## config.mk

```make
export PLATFORM = asap7
export DESIGN_NAME = box_draw_sequencer
export DESIGN_NICKNAME = d
export VERILOG_FILES = /design/src/rtl/box_draw_sequencer.sv
export SDC_FILE = /design/constraint.sdc
export NUM_CORES = 1
export LEC_CHECK = 0
export BUFFER_PORTS_ARGS = -buffer_cell BUFx2_ASAP7_75t_R
export CORE_MARGIN = 3
export CORE_UTILIZATION = 35
export CORNER = BC
export DETAILED_ROUTE_END_ITERATION = 12
export GPL_TIMING_DRIVEN = 0
export SYNTH_ARGS = -nofsm -noshare
export SYNTH_HDL_FRONTEND = slang
export SYNTH_SLANG_ARGS = --single-unit
```

## constraint.sdc

```tcl
# times in ps, capacitances in fF
create_clock -name iClock -period 220 [get_ports iClock]
set_input_delay 33 -clock iClock [delete_from_list [all_inputs] [get_ports iClock]]
set_output_delay 33 -clock iClock [all_outputs]
set_load 0.5 [all_outputs]
```

## src/rtl/box_draw_sequencer.sv

```systemverilog
// Tile-draw request queue feeding dynamicBox: 4-deep {tile,colour} FIFO plus a box-command FSM.
// Optional flash-then-restore second pass is enabled by defining FLASH_RESTORE_EN.
module box_draw_sequencer #(
  parameter logic [7:0]  TILE_W       = 8'd70,
  parameter logic [6:0]  TILE_H       = 7'd50,
  parameter logic [7:0]  X0           = 8'd8,
  parameter logic [7:0]  X1           = 8'd82,
  parameter logic [6:0]  Y0           = 7'd8,
  parameter logic [6:0]  Y1           = 7'd62,
  parameter logic [15:0] PLOT_CYCLES  = 16'd3623,
  parameter logic [24:0] FLASH_CYCLES = 25'd25000000,
  parameter logic [2:0]  BASE_COLOUR  = 3'b000
) (
  input  logic       iClock,
  input  logic       iResetn,
  input  logic       iReq,
  input  logic [1:0] iTile,
  input  logic [2:0] iColour,
  output logic       oFull,
  output logic       oBusy,
  output logic       oDone,
  output logic       oOverflow,
  output logic [7:0] oXCoord,
  output logic [6:0] oYCoord,
  output logic [7:0] oXSize,
  output logic [6:0] oYSize,
  output logic [2:0] oColour,
  output logic       oPlot
);

`ifdef FLASH_RESTORE_EN
  localparam int unsigned CW = 25;
  typedef enum logic [2:0] {IDLE, LOAD, PLOT, GAP, HOLD, RESTORE} state_t;
  localparam logic [CW-1:0] FLASH_LAST = FLASH_CYCLES - 25'd1;
`else
  localparam int unsigned CW = 16;
  typedef enum logic [2:0] {IDLE, LOAD, PLOT, GAP} state_t;
`endif

  localparam logic [CW-1:0] PLOT_LAST = CW'(PLOT_CYCLES) - CW'(1);

  state_t        state_q, state_d;
  logic [4:0]    mem_q [4];
  logic [4:0]    mem_d [4];
  logic [1:0]    wr_ptr_q, wr_ptr_d;
  logic [1:0]    rd_ptr_q, rd_ptr_d;
  logic [2:0]    count_q, count_d;
  logic          ovf_q, ovf_d;
  logic [CW-1:0] cnt_q, cnt_d;
  logic [7:0]    x_q, x_d, xs_q, xs_d;
  logic [6:0]    y_q, y_d, ys_q, ys_d;
  logic [2:0]    col_q, col_d;
  logic          plot_q, plot_d;
  logic          done_q, done_d;
  logic          second_q, second_d;
  logic          push, pop;
  logic [4:0]    head;

  always_comb begin
    mem_d    = mem_q;
    wr_ptr_d = wr_ptr_q;
    rd_ptr_d = rd_ptr_q;
    ovf_d    = ovf_q;
    state_d  = state_q;
    cnt_d    = cnt_q;
    x_d      = x_q;
    y_d      = y_q;
    xs_d     = xs_q;
    ys_d     = ys_q;
    col_d    = col_q;
    plot_d   = 1'b0;
    done_d   = 1'b0;
    second_d = second_q;

    // A request arriving while full is dropped even if this edge also pops.
    push = iReq && (count_q != 3'd4);
    pop  = (state_q == IDLE) && (count_q != 3'd0);
    head = mem_q[rd_ptr_q];

    if (iReq && (count_q == 3'd4)) ovf_d = 1'b1;
    if (push) begin
      mem_d[wr_ptr_q] = {iTile, iColour};
      wr_ptr_d        = wr_ptr_q + 2'd1;
    end
    if (pop) rd_ptr_d = rd_ptr_q + 2'd1;
    count_d = count_q + {2'b00, push} - {2'b00, pop};

    case (state_q)
      IDLE: begin
        if (pop) begin
          state_d  = LOAD;
          x_d      = head[3] ? X1 : X0;
          y_d      = head[4] ? Y1 : Y0;
          xs_d     = TILE_W;
          ys_d     = TILE_H;
          col_d    = head[2:0];
          second_d = 1'b0;
        end
      end
      LOAD: begin
        state_d = PLOT;
        plot_d  = 1'b1;
        cnt_d   = '0;
      end
      PLOT: begin
        if (cnt_q == PLOT_LAST) begin
          cnt_d = '0;
`ifdef FLASH_RESTORE_EN
          if (!second_q) begin
            state_d = HOLD;
          end else begin
            state_d = GAP;
            done_d  = 1'b1;
          end
`else
          state_d = GAP;
          done_d  = 1'b1;
`endif
        end else begin
          cnt_d  = cnt_q + CW'(1);
          plot_d = 1'b1;
        end
      end
      GAP: state_d = IDLE;
`ifdef FLASH_RESTORE_EN
      HOLD: begin
        if (cnt_q == FLASH_LAST) begin
          cnt_d   = '0;
          state_d = RESTORE;
          col_d   = BASE_COLOUR;
        end else begin
          cnt_d = cnt_q + CW'(1);
        end
      end
      RESTORE: begin
        state_d  = PLOT;
        plot_d   = 1'b1;
        second_d = 1'b1;
        cnt_d    = '0;
      end
`endif
      default: state_d = IDLE;
    endcase
  end

  always_ff @(posedge iClock or negedge iResetn) begin
    if (!iResetn) begin
      state_q  <= IDLE;
      mem_q    <= '{default: '0};
      wr_ptr_q <= '0;
      rd_ptr_q <= '0;
      count_q  <= '0;
      ovf_q    <= 1'b0;
      cnt_q    <= '0;
      x_q      <= '0;
      y_q      <= '0;
      xs_q     <= '0;
      ys_q     <= '0;
      col_q    <= '0;
      plot_q   <= 1'b0;
      done_q   <= 1'b0;
      second_q <= 1'b0;
    end else begin
      state_q  <= state_d;
      mem_q    <= mem_d;
      wr_ptr_q <= wr_ptr_d;
      rd_ptr_q <= rd_ptr_d;
      count_q  <= count_d;
      ovf_q    <= ovf_d;
      cnt_q    <= cnt_d;
      x_q      <= x_d;
      y_q      <= y_d;
      xs_q     <= xs_d;
      ys_q     <= ys_d;
      col_q    <= col_d;
      plot_q   <= plot_d;
      done_q   <= done_d;
      second_q <= second_d;
    end
  end

  assign oFull     = (count_q == 3'd4);
  assign oBusy     = (state_q != IDLE) || (count_q != 3'd0);
  assign oDone     = done_q;
  assign oOverflow = ovf_q;
  assign oXCoord   = x_q;
  assign oYCoord   = y_q;
  assign oXSize    = xs_q;
  assign oYSize    = ys_q;
  assign oColour   = col_q;
  assign oPlot     = plot_q;

endmodule

```

==> impl_metrics.json, run 1 <==
{
  "synth.distinct_cells": 31,
  "grt.total_usage_pct": 3.70,
  "numPlacedInstances": 515,
  "worstPathCellList": "AND3x1, AND3x1, INVx1, BUFx2",
  "ys_ff_latch": 55,
  "syn_area_per_cell_um2": 0.135,
  "arrival_ps": 179,
  "drc": 0,
  "cts_tree": "built",
  "reg2reg_slack_ps": 10,
  "cpMaxStageDelayCell": "DFFASRHQNx1",
  "postRouteAntennaNets": 0,
  "grt_max_degree": 56,
  "final_cell_mix": "BUFx2 (70), DFFASRHQNx1 (55), TIEHIx1 (55)",
  "critPathCaptureType": "primary output",
  "route.vias.total": 3141,
  "clock_skew_ps": 4.16,
  "firstDrtPassIters": 4,
  "crit_type": "reg -> out",
  "netlist_instances": 335,
  "grt_overflow": 0,
  "min_period_ps": 212,
  "reg2reg_depth": 6,
  "setup.worst_path.start_class": "register",
  "multi_input_area_um2": 19.1,
  "path_clk_slew_ps": 26,
  "rows": 41,
  "maxCapViolations": 0,
  "tightestPinTransition_ps": 207,
  "cp_data_required_time_ps": 187,
  "grt_pass1_vias": 2793,
  "final_max_slew_viol_count": 0,
  "ir_drop_mv": 6.29,
  "wl_per_cell_um": 1.76,
  "crit_family": "flip-flops",
  "ys_warn_count": 1,
  "whs_path_depth": 2,
  "io_pins": 46,
  "drtIter0Drc": 91,
  "p_per_area_nw_per_um2": 20300,
  "routed_wl_um": 926,
  "die_w_um": 17.4,
  "cp_common_cell": "AND3x1",
  "gp_congestion": 0.498,
  "clk_path_buf_depth": 2,
  "whs_ps": 2.79,
  "fin_cells": 526,
  "critPathMaxStageDelay_ps": 59,
  "rsz0062_at_grt": "false",
  "fmax_mhz": 4720,
  "synthesis.area_um2": 45.3,
  "synth_top_area_share_pct": 46.0,
  "antenna_cells": 0,
  "cts_buffers": 5,
  "finalHoldViolCount": 0,
  "htreeDepth": 2,
  "seqCellArea_um2": 20.8,
  "clock_latency_ps": 47,
  "status": "finished clean",
  "fill_cells": 663,
  "numClockSinks": 55,
  "drive_gt1_share_pct": 28.8,
  "finalCritPeriodShare_pct": 96.2,
  "seq_area_frac_synth_pct": 46.0,
  "avgViaCountPerCell": 5.97,
  "worst_slew_margin_rel_pct": 35.4,
  "synth_top_cell_by_area": "DFFASRHQNx1",
  "finalSetupViolations": 0,
  "layout_commonest_cell": "BUFx2",
  "dp_hpwl_um": 721,
  "nets": 452,
  "worst-path-stages": 4,
  "numPortBuffers": 30,
  "synthToLayoutAreaGrowth_pct": 20.4,
  "grt_first_pass_wirelength_um": 1440,
  "holdCritPathClass": "in -> reg",
  "initial_utilization_pct": 36.1,
  "worstPathMaxFanout": 6,
  "fp.coreArea_um2": 126,
  "synthTopCellsByArea": "DFFASRHQNx1 (46%), AND3x1 (6.6%), BUFx2 (6.3%)",
  "critPathLaunch": "count_q[2]$_DFF_PN0_",
  "reg2reg_from": "state_q[1]$_DFFE_PN0P_",
  "path_buf_inv": 2,
  "root_buffer": "BUFx4",
  "p_leak_nw": 28.6,
  "die_h_um": 17.4,
  "die_area_um2": 302,
  "min-delay-start": "iColour[2]"
}
==> cells by family (layout without fill, tap and decap cells) <==
| group | Yosys count | after routing | share of synthesized area, % |
|---|---|---|---|
| AND/OR/NAND/NOR | 106 | 106 | 21.8 |
| buffers and inverters | 93 | 134 | 12.0 |
| XOR/XNOR | 9 | 9 | 3.19 |
| adder cells (fa/ha/maj) | 1 | 1 | 0.450 |
| flip-flops | 55 | 55 | 46.0 |
| other | 2 | 70 | 0.193 |
| AO/OA/AOI/OAI | 69 | 69 | 16.4 |
==> registers in the layout (all words and copies together), names as in the netlist <==
| register | count |
|---|---|
| cnt_q | 16 |
| count_q | 3 |
| mem_q | 20 |
| oColour | 3 |
| oDone | 1 |
| oOverflow | 1 |
| oPlot | 1 |
| oXCoord | 2 |
| oYCoord | 2 |
| rd_ptr_q | 2 |
| state_q | 2 |
| wr_ptr_q | 2 |
==> final timing paths <==
check                                    endpoint
setup / recovery                            oBusy
hold / removal               mem_q[7]$_DFFE_PN0P_
setup reg to reg             count_q[2]$_DFF_PN0_
hold reg to reg            oYCoord[3]$_DFFE_PN0P_
max in group asynchronous    cnt_q[6]$_DFFE_PN0P_
min in group asynchronous  oXCoord[4]$_DFFE_PN0P_
==> synth_stat cells, drive strengths merged <==
cell	number
AOI22	1
XOR2	1
INV	52
AND3	34
AND4	3
NAND2	19
AOI21	1
AO32	5
NOR3	5
AO21	29
OA21	12
OAI21	3
AO221	7
AND2	6
OR2	7
FA	1
OR5	3
XNOR2	8
OA211	8
OR4	4
AND5	1
BUF	41
NOR2	11
DFFASRHQN	55
OR3	13
TIELO	1
TIEHI	1
AOI211	3
==> what timing repair did <==
action / CTS / global route
pin swaps: 0 / 1
setup buffers: 0 / 2
hold endpoints to repair: 1 / 0
resized for setup: 1 / 1
endpoints found under the setup margin: 2 / 3
hold buffers: 1 / 0
==> power breakdown <==
group	internal, W	leakage (nW)	switching [W]	total [W]
clock	0.0000712	0.693	0.000145	0.000216
sequential	0.000431	6.23	0.0000628	0.000493
combinational	0.000209	21.7	0.000191	0.000400
==> layout make-up <==
type	count	share of cell area, %
clock buffers	5	0.935
tie cells	70	5.61
inverters	52	4.19
well taps	82	4.38
multi-input cells	185	35.0
repair buffers	33	4.46
plain buffers	41	5.74
flip-flops and latches	55	38.2
clock inverters	3	1.47
==> metrics by stage <==
stage	total power (W)	setup slack [ps]	area, um^2	setup TNS (ps)	util [%]
after floorplan	0.000839	12.2	48.3	0	-
after global placement	0.000891	-0.852	52.9	-0.852	42.1
after detailed placement	0.000896	-2.14	52.9	-2.81	42.1
after CTS	0.00111	1.93	54.4	0	43.3
after global routing	0.00115	0.662	54.6	0	43.5
final	0.00111	8.36	54.6	0	43.5
==> routing by layer <==
layer | wire length, um | share of wire [%] | up-vias | track usage, %
M7 | 0 | 0 | - | 0
M6 | 0 | 0 | 0 | 0
M5 | 35 | 3.8 | 0 | 1.17
M4 | 100 | 11 | 24 | 1.64
M3 | 401 | 43 | 156 | 6.47
M2 | 389 | 42 | 1726 | 8.84
M1 | - | - | 1235 | -
(Power assumes the default switching activity.)
==> inputs of run 2 (changes only) <==
--- a/config.mk
+++ b/config.mk
@@ -11,6 +11,7 @@
 export CORNER = BC
 export DETAILED_ROUTE_END_ITERATION = 12
 export GPL_TIMING_DRIVEN = 0
+export MAX_ROUTING_LAYER = M5
 export SYNTH_ARGS = -nofsm -noshare
 export SYNTH_HDL_FRONTEND = slang
 export SYNTH_SLANG_ARGS = --single-unit
==> run 2 against run 1 <==
- via count decreased by 0.51%
- largest cell class unchanged
- count of clock-buffer cells in the layout unchanged
- hold slack improved by 1.2 ps
- sequential share of layout area unchanged
==> impl_metrics.json, run 2 (synthesized netlist as in run 1, its figures left out) <==
{
  "reg2reg_slack_ps": 9,
  "cpMaxStageDelayCell": "DFFASRHQNx1",
  "numPlacedInstances": 515,
  "top_regs": "mem_q (20), cnt_q (16)",
  "finalHoldViolCount": 0,
  "clkPwrFrac_pct": 19.5,
  "grt_max_degree": 56,
  "worstReg2RegEnd": "count_q[2]$_DFF_PN0_",
  "die_w_um": 17.4,
  "cp_data_required_time_ps": 254,
  "min_to": "mem_q[7]$_DFFE_PN0P_",
  "dp_hpwl_um": 721,
  "firstDrtPassIters": 3,
  "numClockSinks": 55,
  "final_max_slew_viol_count": 0,
  "io_pins": 46,
  "finalCritPeriodShare_pct": 95.8,
  "min_period_ps": 211,
  "drc": 0,
  "finalSetupViolations": 0,
  "whs_ps": 3.98,
  "internal_power_w": 0.000711,
  "drtIter0Drc": 64,
  "sw_frac_of_total_pct": 36.0,
  "path_clk_slew_ps": 27,
  "crit_family": "simple AND/OR/NAND/NOR gates",
  "gp_congestion": 0.553,
  "avgViaCountPerCell": 5.94,
  "initial_utilization_pct": 36.1,
  "tightestPinTransition_ps": 189,
  "maxCapViolations": 0,
  "grt_pass1_vias": 2778,
  "fill_cells": 663,
  "largest-register": "mem_q",
  "crit_type": "reg -> reg",
  "status": "finished clean",
  "antenna_cells": 0,
  "numPortBuffers": 30,
  "reg2reg_depth": 6,
  "die_h_um": 17.4,
  "drive_gt1_share_pct": 28.8,
  "root_buffer": "BUFx4",
  "worstPathCellList": "INVx1, BUFx2, OR3x2, OR2x2, FAx1, XNOR2x2",
  "dp_slack_ps": -2.19,
  "p_leak_nw": 28.6,
  "clock_latency_ps": 48,
  "critPathCaptureType": "register",
  "grt_overflow": 0,
  "fin_cells": 526,
  "whs_path_depth": 2,
  "worstPathMaxFanout": 10,
  "worst_slew_margin_rel_pct": 40.8,
  "rsz0062_at_grt": "false",
  "rows": 41,
  "htreeDepth": 2,
  "fmax_mhz": 4750,
  "fp.coreArea_um2": 126,
  "path_buf_inv": 2,
  "die_area_um2": 302,
  "setup.worst_path.start_class": "register",
  "grt.busiest_layer": "M2",
  "critPathMaxStageDelay_ps": 50,
  "postRouteAntennaNets": 0,
  "wl_per_cell_um": 1.77,
  "final_cell_mix": "BUFx2 (70), DFFASRHQNx1 (55), TIEHIx1 (55)",
  "use_m2_pct": 8.97,
  "p_per_area_nw_per_um2": 20300,
  "clk_path_buf_depth": 2,
  "power_frac_seq_pct": 44.4,
  "layout_commonest_cell": "BUFx2",
  "utilization_pct": 43.5,
  "grtUsagem4_pct": 1.58,
  "grt.total_usage_pct": 4.82,
  "finalWorstSetupSlack_ps": 9.34,
  "routed_wl_um": 930,
  "largest_register_ffs": 20,
  "min-delay-start": "iColour[2]",
  "clock_skew_ps": 5.61,
  "switching_power_w": 0.000399,
  "grt_first_pass_wirelength_um": 1450,
  "pwr-share-comb_pct": 36.1,
  "nets": 452,
  "ir_drop_mv": 6.30,
  "grtUsagem3_pct": 6.56,
  "reg2reg_from": "state_q[1]$_DFFE_PN0P_",
  "cts_tree": "built",
  "holdCritPathClass": "in -> reg",
  "route.vias.total": 3125,
  "synthToLayoutAreaGrowth_pct": 20.4,
  "cts_buffers": 5,
  "arrival_ps": 244
}
run 2: layout make-up:
cell class	instances	area, um^2	share of cell area (%)
timing repair buffer	33	2.43	4.46
clock buffer	5	0.510	0.935
buffer	41	3.13	5.74
clock inverter	3	0.802	1.47
sequential	55	20.8	38.2
inverter	52	2.29	4.19
tap	82	2.39	4.38
multi-input combinational	185	19.1	35.0
tie	70	3.06	5.61
run 2: worst reg2reg max path, stage delays in order, from the launching register on:
cell	delay, ps
DFFASRHQNx1	50
INVx1	17
BUFx2	27
OR3x2	37
OR2x2	24
FAx1	19
XNOR2x2	24
run 2: power groups by stage:
stage | Combinational [W] | Clock [W] | Sequential (W)
2_1_floorplan | 0.000343 | 0 | 0.000496
3_3_place_gp | 0.000383 | 0 | 0.000508
3_5_place_dp | 0.000387 | 0 | 0.000509
4_1_cts | 0.000391 | 0.000220 | 0.000498
5_1_grt | 0.000425 | 0.000230 | 0.000500
6_report | 0.000401 | 0.000216 | 0.000493
run 2: how the worst max path moves through the flow:
| stage | from | to | slack [ps] | cells after the start |
|---|---|---|---|---|
| finish | state_q[1]$_DFFE_PN0P_ | count_q[2]$_DFF_PN0_ | 9 | 6 |
| global route | count_q[2]$_DFF_PN0_ | oBusy | 0.7 | 4 |
| CTS | count_q[1]$_DFF_PN0_ | count_q[2]$_DFF_PN0_ | 2 | 6 |
| detailed placement | count_q[1]$_DFF_PN0_ | count_q[2]$_DFF_PN0_ | -2 | 6 |
| global placement | state_q[0]$_DFFE_PN0P_ | count_q[2]$_DFF_PN0_ | -0.9 | 7 |
| floorplan | count_q[1]$_DFF_PN0_ | count_q[2]$_DFF_PN0_ | 12 | 6 |
run 2: through the flow:
stage | power, W | instance area (um^2) | setup TNS [ps]
2_1_floorplan | 0.000839 | 48.3 | 0
3_3_place_gp | 0.000891 | 52.9 | -0.918
3_5_place_dp | 0.000896 | 52.9 | -2.90
4_1_cts | 0.00111 | 54.4 | 0
5_1_grt | 0.00115 | 54.6 | 0
6_report | 0.00111 | 54.6 | 0
run 2: metal layers:
layer | up-vias | routed length [um]
M7 | - | 0
M6 | 0 | 0
M5 | 0 | 27
M4 | 24 | 91
M3 | 143 | 411
M2 | 1723 | 399
M1 | 1235 | -
run 2: what timing repair did:
| action | CTS | global route |
|---|---|---|
| setup endpoints to repair | 2 | 3 |
| pin swaps | 0 | 1 |
| hold buffers | 1 | 0 |
| resized for setup | 1 | 1 |
| setup buffers | 0 | 2 |
| endpoints found under the hold margin | 1 | 0 |
==> inputs of run 3 (changes only) <==
--- a/config.mk
+++ b/config.mk
@@ -5,11 +5,11 @@
 export SDC_FILE = /design/constraint.sdc
 export NUM_CORES = 1
 export LEC_CHECK = 0
-export BUFFER_PORTS_ARGS = -buffer_cell BUFx2_ASAP7_75t_R
 export CORE_MARGIN = 3
-export CORE_UTILIZATION = 35
+export CORE_UTILIZATION = 40
 export CORNER = BC
 export DETAILED_ROUTE_END_ITERATION = 12
+export DONT_BUFFER_PORTS = 1
 export GPL_TIMING_DRIVEN = 0
 export MAX_ROUTING_LAYER = M5
 export SYNTH_ARGS = -nofsm -noshare
==> run 3 against run 2 <==
- die area down 8.3%
- combinational power up 5.0%
- worst setup slack worse by 1.3 ps
- total power up 0.28%
- via count up 1.1%
- critical path type unchanged
- critical endpoint unchanged
==> impl_metrics.json, run 3 (synthesized netlist as in run 1, its figures left out) <==
{
  "critPathMaxStageDelay_ps": 45,
  "finalCritPeriodShare_pct": 96.3,
  "p_total_w": 0.00111,
  "clock_latency_ps": 47,
  "rows": 38,
  "worst_slew_margin_rel_pct": 40.0,
  "sw_frac_of_total_pct": 35.0,
  "use_m2_pct": 9.23,
  "drive_gt1_share_pct": 25.8,
  "largest-register": "mem_q",
  "rsz0062_at_grt": "false",
  "arrival_ps": 245,
  "die_h_um": 16.6,
  "p_per_area_nw_per_um2": 21100,
  "p_leak_nw": 27.1,
  "grt.total_usage_pct": 5.14,
  "io_pins": 46,
  "fin_cells": 502,
  "whs_path_depth": 3,
  "antenna_cells": 0,
  "dp_slack_ps": -3.93,
  "grt.busiest_layer": "M2",
  "cts_buffers": 5,
  "numPortBuffers": 0,
  "drtIter0Drc": 94,
  "initial_utilization_pct": 41.7,
  "finalSetupViolations": 0,
  "fp.coreArea_um2": 109,
  "critPathCaptureType": "register",
  "top_regs": "mem_q (20), cnt_q (16)",
  "firstDrtPassIters": 4,
  "critPathLaunch": "state_q[0]$_DFFE_PN0P_",
  "min-delay-start": "iColour[1]",
  "switching_power_w": 0.000390,
  "cts_tree": "built",
  "fill_cells": 602,
  "internal_power_w": 0.000723,
  "grt_first_pass_wirelength_um": 1440,
  "min_period_ps": 212,
  "die_w_um": 16.6,
  "nets": 434,
  "grt_overflow": 0,
  "crit_type": "reg -> reg",
  "clock_skew_ps": 5.96,
  "htreeDepth": 2,
  "largest_register_ffs": 20,
  "clkPwrFrac_pct": 18.7,
  "root_buffer": "BUFx2",
  "status": "finished clean",
  "numClockSinks": 55,
  "pwr-share-comb_pct": 37.9,
  "worstPathMaxFanout": 10,
  "reg2reg_from": "state_q[0]$_DFFE_PN0P_",
  "final_max_slew_viol_count": 0,
  "tightestPinTransition_ps": 192,
  "clk_path_buf_depth": 2,
  "dp_hpwl_um": 707,
  "fmax_mhz": 4720,
  "route.vias.total": 3159,
  "postRouteAntennaNets": 0,
  "worstPathCellList": "BUFx2, INVx2, OR3x2, OR2x2, FAx1, XNOR2x2",
  "grt_max_degree": 56,
  "path_clk_slew_ps": 42,
  "numPlacedInstances": 479,
  "wl_per_cell_um": 1.88,
  "worstReg2RegEnd": "count_q[2]$_DFF_PN0_",
  "gp_congestion": 0.599,
  "reg2reg_depth": 6,
  "maxCapViolations": 0,
  "finalWorstSetupSlack_ps": 8.08,
  "synthToLayoutAreaGrowth_pct": 16.7,
  "min_to": "mem_q[16]$_DFFE_PN0P_",
  "grtUsagem4_pct": 2.02,
  "drc": 0,
  "holdCritPathClass": "in -> reg",
  "ir_drop_mv": 8.64,
  "whs_ps": 7.20,
  "cpMaxStageDelayCell": "DFFASRHQNx1",
  "routed_wl_um": 942,
  "cp_data_required_time_ps": 253,
  "finalHoldViolCount": 0,
  "grtUsagem3_pct": 7.16,
  "grt_pass1_vias": 2758,
  "die_area_um2": 277,
  "power_frac_seq_pct": 43.5,
  "reg2reg_slack_ps": 8,
  "avgViaCountPerCell": 6.29,
  "setup.worst_path.start_class": "register",
  "final_cell_mix": "DFFASRHQNx1 (55), TIEHIx1 (55), BUFx2 (52)"
}
## run 3: cell count changes in the layout (fill, tap and decap cells not counted), sizes merged
cell	previous run	this run
BUF	79	62
CKINVDC	2	1
## run 3: critical path: cells and delay by family, from the launching register on
family	cells	cell delay, ps
adder cells (fa/ha/maj)	1	19
flip-flops	1	45
AND/OR/NAND/NOR	2	63
XOR/XNOR	1	24
buffers and inverters	2	46
## run 3: routing by layer
metal / vias to the layer above / routed length [um]
M1: 1199 / -
M2: 1745 / 379
M3: 188 / 421
M4: 27 / 117
M5: 0 / 24
M6: 0 / 0
M7: - / 0
## run 3: power by group through the flow
stage               clock network, W  logic [W]  registers, W
floorplan                          0   0.000343      0.000496
global placement                   0   0.000367      0.000503
detailed placement                 0   0.000371      0.000503
CTS                         0.000211   0.000390      0.000494
global route                0.000221   0.000445      0.000490
finish                      0.000208   0.000421      0.000484
## run 3: layout make-up
type / count / area (um^2) / area share (%)
inverter: 52 / 2.29 / 4.33
buffer: 41 / 3.15 / 5.96
tie: 70 / 3.06 / 5.79
clock buffer: 6 / 0.598 / 1.13
sequential: 55 / 20.8 / 39.4
clock inverter: 2 / 0.423 / 0.800
tap: 76 / 2.22 / 4.19
multi-input combinational: 185 / 19.1 / 36.1
timing repair buffer: 15 / 1.18 / 2.23
## run 3: worst max-delay path by stage
stage                                      end  slack, ps
after global routing      count_q[1]$_DFF_PN0_          1
after CTS                 count_q[2]$_DFF_PN0_        0.6
after detailed placement  count_q[2]$_DFF_PN0_         -4
after floorplan           count_q[2]$_DFF_PN0_         12
after global placement    count_q[2]$_DFF_PN0_         -3
final                     count_q[2]$_DFF_PN0_          8
## run 3: through the flow
step	area (um^2)	setup TNS [ps]	util, %
4_1_cts	52.3	0	48.1
6_report	52.9	0	48.7
5_1_grt	52.9	0	48.7
3_3_place_gp	50.5	-3.00	46.5
2_1_floorplan	48.3	0	-
3_5_place_dp	50.5	-6.65	46.5
## run 3: what timing repair did
item / in CTS / in global routing
pin swaps: 0 / 2
hold buffers: 8 / 1
endpoints found under the hold margin: 77 / 1
resized for setup: 2 / 1
setup buffers: 0 / 6
setup endpoints to repair: 2 / 2
